==> src/rtl/univ_shift_reg_if.sv <==
// univ_shift_reg_if: control, data and status bundle for the universal shift register
interface univ_shift_reg_if #(
  parameter int WIDTH = 8,
  parameter int CW = $clog2(WIDTH+1)
);
  logic en;
  logic [2:0] mode;
  logic si_r;
  logic si_l;
  logic [WIDTH-1:0] pi;
  logic [WIDTH-1:0] po;
  logic so_r;
  logic so_l;
  logic [CW-1:0] shift_cnt;
  logic done;
  modport master (output en, mode, si_r, si_l, pi, input po, so_r, so_l, shift_cnt, done);
  modport slave (input en, mode, si_r, si_l, pi, output po, so_r, so_l, shift_cnt, done);
endinterface

==> src/rtl/univ_shift_reg.sv <==
// univ_shift_reg: hold/shift/rotate/arith-shift/load/clear register with saturating shift counter and done pulse
module univ_shift_reg #(
  parameter int WIDTH = 8,
  parameter logic [WIDTH-1:0] RESET_VAL = '0,
  parameter int CW = $clog2(WIDTH+1)
) (
  input logic clk,
  input logic reset,
  univ_shift_reg_if.slave bus
);
  localparam logic [2:0] HOLD = 3'b000, SHR = 3'b001, SHL = 3'b010, ROR = 3'b011,
                         ROL = 3'b100, LOAD = 3'b101, ASR = 3'b110, CLEAR = 3'b111;
  logic [WIDTH-1:0] q, nxt;
  logic [CW-1:0] cnt, cnt_nxt;
  logic done_q, shift, zero;
  always_comb begin
    nxt = q;
    case (bus.mode)
      SHR: nxt = {bus.si_r, q[WIDTH-1:1]};
      SHL: nxt = {q[WIDTH-2:0], bus.si_l};
      ROR: nxt = {q[0], q[WIDTH-1:1]};
      ROL: nxt = {q[WIDTH-2:0], q[WIDTH-1]};
      LOAD: nxt = bus.pi;
      ASR: nxt = {q[WIDTH-1], q[WIDTH-1:1]};
      CLEAR: nxt = '0;
      default: nxt = q;
    endcase
    zero = bus.mode == LOAD || bus.mode == CLEAR;
    shift = bus.en && !zero && bus.mode != HOLD;
    cnt_nxt = zero ? '0 : (shift && cnt != CW'(WIDTH)) ? cnt + CW'(1) : cnt;
  end
  always_ff @(posedge clk) begin
    if (reset) begin
      q <= RESET_VAL;
      cnt <= '0;
      done_q <= 1'b0;
    end else begin
      done_q <= shift && cnt == CW'(WIDTH-1);
      if (bus.en) begin
        q <= nxt;
        cnt <= cnt_nxt;
      end
    end
  end
  assign bus.po = q;
  assign bus.so_r = q[0];
  assign bus.so_l = q[WIDTH-1];
  assign bus.shift_cnt = cnt;
  assign bus.done = done_q;
endmodule
==> src/flat_wrapper.sv <==
// flat-port wrapper written by rule: the top's interface ports become plain ports
module univ_shift_reg_flat 
#(
  parameter int WIDTH = 8,
  parameter logic [WIDTH-1:0] RESET_VAL = '0,
  parameter int CW = $clog2(WIDTH+1)
)
  (clk, reset, bus_en, bus_mode, bus_si_r, bus_si_l, bus_pi, bus_po, bus_so_r, bus_so_l, bus_shift_cnt, bus_done);
  univ_shift_reg_if #(.WIDTH(WIDTH), .CW(CW)) bus_i ();
  input logic clk;
  input logic reset;
  input wire logic [$bits(bus_i.en)-1:0] bus_en;
  input wire logic [$bits(bus_i.mode)-1:0] bus_mode;
  input wire logic [$bits(bus_i.si_r)-1:0] bus_si_r;
  input wire logic [$bits(bus_i.si_l)-1:0] bus_si_l;
  input wire logic [$bits(bus_i.pi)-1:0] bus_pi;
  output wire logic [$bits(bus_i.po)-1:0] bus_po;
  output wire logic [$bits(bus_i.so_r)-1:0] bus_so_r;
  output wire logic [$bits(bus_i.so_l)-1:0] bus_so_l;
  output wire logic [$bits(bus_i.shift_cnt)-1:0] bus_shift_cnt;
  output wire logic [$bits(bus_i.done)-1:0] bus_done;
  assign bus_i.en = bus_en;
  assign bus_i.mode = bus_mode;
  assign bus_i.si_r = bus_si_r;
  assign bus_i.si_l = bus_si_l;
  assign bus_i.pi = bus_pi;
  assign bus_po = bus_i.po;
  assign bus_so_r = bus_i.so_r;
  assign bus_so_l = bus_i.so_l;
  assign bus_shift_cnt = bus_i.shift_cnt;
  assign bus_done = bus_i.done;
  univ_shift_reg #(.WIDTH(WIDTH), .RESET_VAL(RESET_VAL), .CW(CW)) u_core (.clk(clk), .reset(reset), .bus(bus_i));
endmodule
==> config.mk <==
export PLATFORM = asap7
export DESIGN_NAME = univ_shift_reg_flat
export DESIGN_NICKNAME = d
export VERILOG_FILES = /design/src/rtl/univ_shift_reg_if.sv /design/src/rtl/univ_shift_reg.sv /design/src/flat_wrapper.sv
export SDC_FILE = /design/constraint.sdc
export NUM_CORES = 1
export LEC_CHECK = 0
export BUFFER_PORTS_ARGS = -buffer_cell BUFx2_ASAP7_75t_R
export CAP_MARGIN = 20
export CORE_MARGIN = 1.2
export CORE_UTILIZATION = 53
export CORNER = BC
export CTS_CLUSTER_SIZE = 16
export DETAILED_ROUTE_END_ITERATION = 7
export MAX_ROUTING_LAYER = M5
export PLACE_DENSITY_LB_ADDON = 0.2
export SETUP_SLACK_MARGIN = 50.0
export SLEW_MARGIN = 20
export SYNTH_ARGS = -nofsm -noshare
export SYNTH_HDL_FRONTEND = slang
export SYNTH_SLANG_ARGS = --single-unit
==> constraint.sdc <==
# times in ps, capacitances in fF
create_clock -name clk -period 190 [get_ports clk]
set_clock_uncertainty 20 [all_clocks]
set_input_delay 9.5 -clock clk [delete_from_list [all_inputs] [get_ports clk]]
set_output_delay 9.5 -clock clk [all_outputs]
set_load 0.5 [all_outputs]
==> results of run 1 <==
## worst max-delay path, stage by stage (launching register included)
cell	delay, ps
DFFHQNx1_ASAP7_75t_R	47
AO21x1_ASAP7_75t_R	20
AO21x1_ASAP7_75t_R	13
OA211x2_ASAP7_75t_R	25
AOI221x1_ASAP7_75t_R	12
## how the worst max path moves through the flow
stage | startpoint | to | slack (ps) | depth (start not counted)
6_report | u_core.bus.po[0] | u_core.bus.po[1] | 42 | 4
3_5_place_dp | bus_mode[2] | u_core.bus.po[0] | 23 | 6
5_1_grt | u_core.bus.po[0] | u_core.bus.po[1] | 39 | 4
4_1_cts | u_core.bus.po[0] | u_core.bus.po[1] | 40 | 4
2_1_floorplan | u_core.bus.po[1] | u_core.bus.po[2] | 40 | 4
3_3_place_gp | bus_mode[2] | u_core.bus.po[0] | 27 | 6
## synthesized netlist by cell type (2+ instances only)
cell type             count
INVx1_ASAP7_75t_R        22
AO21x1_ASAP7_75t_R       20
DFFHQNx1_ASAP7_75t_R     13
AOI21x1_ASAP7_75t_R       6
AOI221x1_ASAP7_75t_R      6
OA211x2_ASAP7_75t_R       5
AND2x2_ASAP7_75t_R        4
BUFx2_ASAP7_75t_R         4
OR3x1_ASAP7_75t_R         4
OR4x1_ASAP7_75t_R         4
BUFx6f_ASAP7_75t_R        3
NAND2x1_ASAP7_75t_R       3
NOR2x1_ASAP7_75t_R        3
OAI21x1_ASAP7_75t_R       3
OR2x2_ASAP7_75t_R         3
AND3x1_ASAP7_75t_R        2
AND4x1_ASAP7_75t_R        2
BUFx3_ASAP7_75t_R         2
MAJx2_ASAP7_75t_R         2
OA21x2_ASAP7_75t_R        2
OR5x1_ASAP7_75t_R         2
## per-layer routing
layer / up-vias / part of all wire
M5: 0 / 0.058
M1: 549 / -
M2: 692 / 0.39
M3: 105 / 0.43
M4: 24 / 0.11
M7: - / 0
M6: 0 / 0
## where the power goes
part | switching [uW] | total, uW | internal (uW)
sequential | 6.76 | 118 | 111
clock | 37.2 | 93.8 | 56.6
combinational | 42.8 | 95.0 | 52.2
## timing repair
action | 4_1_cts | 5_1_grt
hold buffers | 16 | 0
endpoints found under the setup margin | 12 | 21
gates resized for setup | 5 | 8
setup buffers | 8 | 4
endpoints found under the hold margin | 13 | 0
pin swaps | 5 | 7
## cell families (layout without fill, tap and decap cells)
kind of cell	after synthesis	in the layout	share of synthesized area
simple gates	28	28	0.184
compound gates	46	46	0.378
flops	13	13	0.262
buf+inv	34	92	0.146
fa+ha+maj	2	2	0.0181
xor+xnor	1	1	0.0111
## registers in the layout (all words and copies together), names as in the netlist
signal                count
u_core.bus.po             8
u_core.bus.shift_cnt      4
u_core.bus.done           1
## cell type report
class / instances / share of cell area
clock buffers: 4 / 0.0225
inverters: 24 / 0.0588
multi-input cells: 77 / 0.426
flip-flops and latches: 13 / 0.190
well taps: 36 / 0.0523
repair buffers: 64 / 0.250
## through the flow
stage                     hold slack [ps]  total power (uW)  utilization  worst slack (ps)
final                               0.355               306        0.805              42.0
after detailed placement             18.2               196        0.691              23.3
after global routing                 1.59               315        0.805              38.7
after global placement               17.5               195        0.691              26.6
after floorplan                     -6.06               178            -              39.6
after CTS                           0.385               301        0.787              40.3
==> flow_metrics.env, run 1 <==
export IMPL_portion_of_the_clock_cycle_consumed_by_the_worst_path_in_the_final_layout=0.779
export IMPL_wl_m2_um=135
export IMPL_hpwlAfterDp_um=241
export IMPL_status="finished, final reports clean"
export IMPL_drt_iter0_drcs=20
export IMPL_total_leakage_power_uw=0.0120
export IMPL_layout_cells_most_common_list="BUFx2_ASAP7_75t_R (43), BUFx3_ASAP7_75t_R (24), AO21x1_ASAP7_75t_R (20)"
export IMPL_place_area_um2=17.2
export IMPL_holdPathStages=5
export IMPL_core_rowCount=18
export IMPL_floorplan_initialDensity=0.580
export IMPL_sort_of_element_at_the_end_of_the_critical_path="register"
export IMPL_min_period_ps=148
export IMPL_timing_final_max_slew_violations=0
export IMPL_final_setup_tns_ps=0
export IMPL_route_detailed_drc=0
export IMPL_ys_seq_area_frac=0.262
export IMPL_clkLatencyLatePin_ps=32
export IMPL_slew_headroom=0.823
export IMPL_multi_input_area_um2=8.56
export IMPL_grt_total_usage=0.0958
export IMPL_gr_usage_m4=0.0191
export IMPL_grt_pass1_vias=1257
export IMPL_m4RoutedLength_um=39
export IMPL_worst_hold_path_type="in -> reg"
export IMPL_worstPathMaxFanout=4
export IMPL_critical_path_class="reg -> reg"
export IMPL_m3_usage=0.130
export IMPL_io_pins=31
export IMPL_globalRoutem2Util=0.176
export IMPL_rr_worst_depth=4
export IMPL_m3_wirelength_um=149
export IMPL_power_density_cell_area_nw_per_um2=15300
export IMPL_finalSetupViolations=0
export IMPL_grt_first_pass_wirelength_um=559
export IMPL_total_via_count_in_the_routed_design=1370
export IMPL_portBuffers=30
export IMPL_asyncSetResetFlopFracSynth=0
export IMPL_rr_startpoint="u_core.bus.po[0]"
export IMPL_final_seq_area_um2=3.82
export IMPL_gp_routability_congestion=0.490
export IMPL_rsz0062_at_grt="true"
export IMPL_route_detailed_wl_per_inst_um=1.58
export IMPL_antenna_diode_count=0
export IMPL_layout_commonest_cell="BUFx2_ASAP7_75t_R"
export IMPL_data_arrival_at_the_endpoint_of_the_critical_path_ps=150
export IMPL_numClockSinks=13
export IMPL_setup_reg_to_reg_worst_slack_ps=42
export IMPL_netlist_cell_type_count=30
export IMPL_synth_nets=140
export IMPL_cp_required_ps=192
export IMPL_max_clock_freq_ghz=6.75
export IMPL_synth_ff_type="DFFHQNx1_ASAP7_75t_R"
export IMPL_dieArea_um2=58.1
export IMPL_place_detailed_instances=186
export IMPL_synth_top_cells_by_area="DFFHQNx1_ASAP7_75t_R (26%), AO21x1_ASAP7_75t_R (12%), AOI221x1_ASAP7_75t_R (8.5%), INVx1_ASAP7_75t_R (6.7%), AOI21x1_ASAP7_75t_R (4.8%)"
export IMPL_synth_cells=124
export IMPL_dieHeight_um=7.62
export IMPL_netlist_area_leader_share=0.262
export IMPL_final_cell_count_no_fill=218
export IMPL_area_growth_pct=38.8
export IMPL_cts_buffers=3
export IMPL_reported_max_cap_violation_count=0
export IMPL_hold_path_startpoint="bus_pi[5]"
export IMPL_route_detailed_vias_per_inst=6.28
export IMPL_final_layout_size_suffix_gt1_frac=0.527
export IMPL_core_area_um2=24.9
export IMPL_worst_setup_path_start_kind="register"
export IMPL_grt_busiest_layer="M2"
export IMPL_yosys_area_top_type="DFFHQNx1_ASAP7_75t_R"
export IMPL_root_buffer_cell="BUFx2_ASAP7_75t_R"
export IMPL_worst_pin_slew_ps=56.7
export IMPL_yosysWarnings=1
export IMPL_timing_hold_violations_final=0
export IMPL_layout_cell_area_non_filler_um2=20.1
export IMPL_cts_tree="done"
export IMPL_clkSlewWorstSetupHoldPaths_ps=19
export IMPL_hold_path_endpoint="u_core.bus.po[5]"
export IMPL_finalWirelength_um=344
export IMPL_floorplan_die_width_um=7.62
export IMPL_grt_max_degree=13
export IMPL_cts_max_path_buffers=2
export IMPL_drtAntennaViolNets=0
export IMPL_netlist_area_before_placement_um2=14.5
export IMPL_filler_cell_count=125
export IMPL_nets=199
export IMPL_rr_endpoint="u_core.bus.po[1]"
export IMPL_syn_area_per_cell_um2=0.117
export IMPL_cts_htree_levels=1
export IMPL_grt_overflow_total=0
export IMPL_peakVddDrop_uv=6680
export IMPL_postSynthRegisterBits=13
export IMPL_first_pass_iters=2
Power figures use the tool's default switching activity.
==> run 2: changes to the inputs <==
clock period = 150 ps   (was 190 ps; I/O delays follow)
==> run 2 against run 1 <==
Compared with the run above: the flow now finishes with violations (negative hold slack, negative setup slack); hold slack got worse by 10 ps; power is 23% higher; routed wire length rose by 23%; clock power down 13%; sequential power is 25% higher; non-clock buffer count up 18; utilization is 8.2 points higher; register-to-register slack got worse by 43 ps; sequential share of layout area is 1.8 points lower; critical path depth unchanged; worst setup slack worse by 43 ps; critical endpoint unchanged; largest cell class unchanged.
==> flow_metrics.env, run 2 (synthesized netlist as in run 1, its figures left out) <==
export IMPL_status="finished, violations left"
export IMPL_failed_checks="negative hold slack, negative setup slack"
export IMPL_worst_slack_ps=-1.00
export IMPL_grt_total_usage=0.121
export IMPL_worst_hold_path_type="in -> reg"
export IMPL_cp_required_ps=151
export IMPL_finalWirelength_um=423
export IMPL_combPwrFrac=0.394
export IMPL_layout_cells_most_common_list="BUFx3_ASAP7_75t_R (45), BUFx2_ASAP7_75t_R (35), AO21x1_ASAP7_75t_R (20)"
export IMPL_netSwitchingFraction=0.310
export IMPL_worst_pin_slew_ps=59.5
export IMPL_timing_hold_violations_final=11
export IMPL_filler_cell_count=98
export IMPL_drtAntennaViolNets=0
export IMPL_dieHeight_um=7.62
export IMPL_flip_flop_count_of_the_largest_register_all_copies_and_words_added=8
export IMPL_gp_routability_congestion=0.505
export IMPL_power_report_internal_total_uw=261
export IMPL_m3_wirelength_um=214
export IMPL_min_period_ps=151
export IMPL_hold_ws_ps=-9.72
export IMPL_grt_pass1_vias=1417
export IMPL_cts_buffers=3
export IMPL_portion_of_the_clock_cycle_consumed_by_the_worst_path_in_the_final_layout=1.01
export IMPL_hold_path_endpoint="u_core.bus.shift_cnt[3]"
export IMPL_hpwlAfterDp_um=261
export IMPL_power_uw=378
export IMPL_total_leakage_power_uw=0.0146
export IMPL_worst_path_largest_cell_delay_ps=47
export IMPL_clkLatencyLatePin_ps=32
export IMPL_core_rowCount=18
export IMPL_first_pass_iters=3
export IMPL_io_pins=31
export IMPL_crit_top_cell="AO21x1_ASAP7_75t_R"
export IMPL_sort_of_element_at_the_end_of_the_critical_path="register"
export IMPL_critical_path_top_delay_family="compound AO/OA/AOI/OAI gates"
export IMPL_hold_path_startpoint="reset"
export IMPL_floorplan_die_width_um=7.62
export IMPL_worst_setup_path_start_kind="register"
export IMPL_core_area_um2=24.9
export IMPL_route_detailed_drc=0
export IMPL_data_arrival_at_the_endpoint_of_the_critical_path_ps=152
export IMPL_timing_critical_path_buf_inv=0
export IMPL_pwr_share_clk=0.216
export IMPL_power_sequential_fraction=0.390
export IMPL_peakVddDrop_uv=9990
export IMPL_drt_iter0_drcs=19
export IMPL_cts_htree_levels=1
export IMPL_area_growth_pct=53.0
export IMPL_critical_path_class="reg -> reg"
export IMPL_slew_headroom=0.814
export IMPL_rr_worst_depth=4
export IMPL_antenna_diode_count=0
export IMPL_finalSetupViolations=1
export IMPL_floorplan_initialDensity=0.580
export IMPL_rr_startpoint="u_core.bus.po[0]"
export IMPL_reported_max_cap_violation_count=0
export IMPL_timing_final_max_slew_violations=0
export IMPL_holdPathStages=4
export IMPL_setup_reg_to_reg_worst_slack_ps=-1
export IMPL_place_detailed_instances=202
export IMPL_route_detailed_vias_per_inst=6.47
export IMPL_rr_endpoint="u_core.bus.po[1]"
export IMPL_final_cell_count_no_fill=236
export IMPL_grt_first_pass_wirelength_um=683
export IMPL_cts_max_path_buffers=2
export IMPL_route_detailed_wl_per_inst_um=1.79
export IMPL_finalCoreUtilization=0.888
export IMPL_wl_m2_um=152
export IMPL_power_density_cell_area_nw_per_um2=17100
export IMPL_nets=217
export IMPL_grt_max_degree=14
export IMPL_worstPathMaxFanout=4
export IMPL_max_clock_freq_ghz=6.62
export IMPL_portBuffers=30
export IMPL_cts_tree="done"
export IMPL_total_via_count_in_the_routed_design=1527
export IMPL_cp_slowest_cell="DFFHQNx1_ASAP7_75t_R"
export IMPL_dieArea_um2=58.1
export IMPL_numClockSinks=13
export IMPL_grt_overflow_total=0
export IMPL_m4RoutedLength_um=41
export IMPL_netSwitchingPower_uw=117
export IMPL_root_buffer_cell="BUFx2_ASAP7_75t_R"
export IMPL_rsz0062_at_grt="true"
export IMPL_path_cells="AO21x1 -> AO21x1 -> OA211x2 -> AOI221x1"
export IMPL_final_layout_size_suffix_gt1_frac=0.595
export IMPL_cts_hold_fix_buffers=16
export IMPL_layout_commonest_cell="BUFx3_ASAP7_75t_R"
export IMPL_clkSlewWorstSetupHoldPaths_ps=20
==> run 2: cell count changes in the layout (fill, tap and decap cells not counted) <==
cell / change
BUFx3_ASAP7_75t_R: +21
BUFx2_ASAP7_75t_R: -8
BUFx6f_ASAP7_75t_R: +6
INVx1_ASAP7_75t_R: -3
BUFx12_ASAP7_75t_R: -1
INVx2_ASAP7_75t_R: +1
INVx3_ASAP7_75t_R: +1
INVx4_ASAP7_75t_R: +1
NOR2x1_ASAP7_75t_R: -1
NOR2x2_ASAP7_75t_R: +1
OR3x1_ASAP7_75t_R: -1
OR3x2_ASAP7_75t_R: +1
==> run 2: area by class of cell <==
| type | instances | area [um2] | area share |
|---|---|---|---|
| inverters | 24 | 1.27 | 0.0573 |
| well taps | 36 | 1.05 | 0.0474 |
| flip-flops and latches | 13 | 3.82 | 0.173 |
| multi-input cells | 77 | 8.63 | 0.390 |
| clock buffers | 4 | 0.292 | 0.0132 |
| repair buffers | 82 | 7.07 | 0.319 |
==> run 2: per-layer routing <==
metal | up-vias | global-route usage | part of all wire
M3 | 126 | 0.195 | 0.51
M5 | 0 | 0.0318 | 0.033
M1 | 585 | - | -
M7 | - | - | 0
M6 | 0 | - | 0
M4 | 24 | 0.0289 | 0.097
M2 | 792 | 0.192 | 0.36
==> run 2: worst max-delay path by stage <==
| stage | start | endpoint | slack [ps] | cells after the start |
|---|---|---|---|---|
| floorplan | u_core.bus.po[1] | u_core.bus.po[2] | -0.4 | 4 |
| global placement | bus_mode[2] | u_core.bus.done | -0.3 | 6 |
| detailed placement | bus_mode[2] | u_core.bus.done | -2 | 6 |
| CTS | u_core.bus.po[0] | u_core.bus.po[1] | 0.9 | 4 |
| global route | u_core.bus.po[0] | u_core.bus.po[1] | -5 | 4 |
| finish | u_core.bus.po[0] | u_core.bus.po[1] | -1 | 4 |
==> run 2: power by group through the flow <==
| stage | logic (uW) | registers (uW) | clock network (uW) |
|---|---|---|---|
| after detailed placement | 112 | 153 | 0 |
| after global routing | 155 | 148 | 86.0 |
| final | 149 | 148 | 81.5 |
| after CTS | 138 | 147 | 79.9 |
| after global placement | 111 | 153 | 0 |
| after floorplan | 73.5 | 154 | 0 |
==> run 2: worst min-delay path: cells and delay by family <==
kind | cells | cell delay, ps
buffers and inverters | 3 | 39
AO/OA/AOI/OAI | 1 | 7
==> run 2: what timing repair did <==
item                       in CTS  in global routing
setup endpoints to repair      28                 28
setup buffers                  10                  4
resized for setup              21                 10
pin swaps                      14                 10
hold endpoints to repair       13                 10
==> run 2: per-stage QoR <==
step	TNS, ps	setup slack [ps]	instance area (um2)	hold slack [ps]
6_report	-1.00	-1.00	22.1	-9.72
5_1_grt	-5.55	-4.81	22.1	-8.51
4_1_cts	0	0.929	21.5	-9.98
3_5_place_dp	-5.04	-2.38	18.8	14.0
3_3_place_gp	-0.272	-0.272	18.8	13.0
2_1_floorplan	-0.446	-0.446	14.6	-8.06
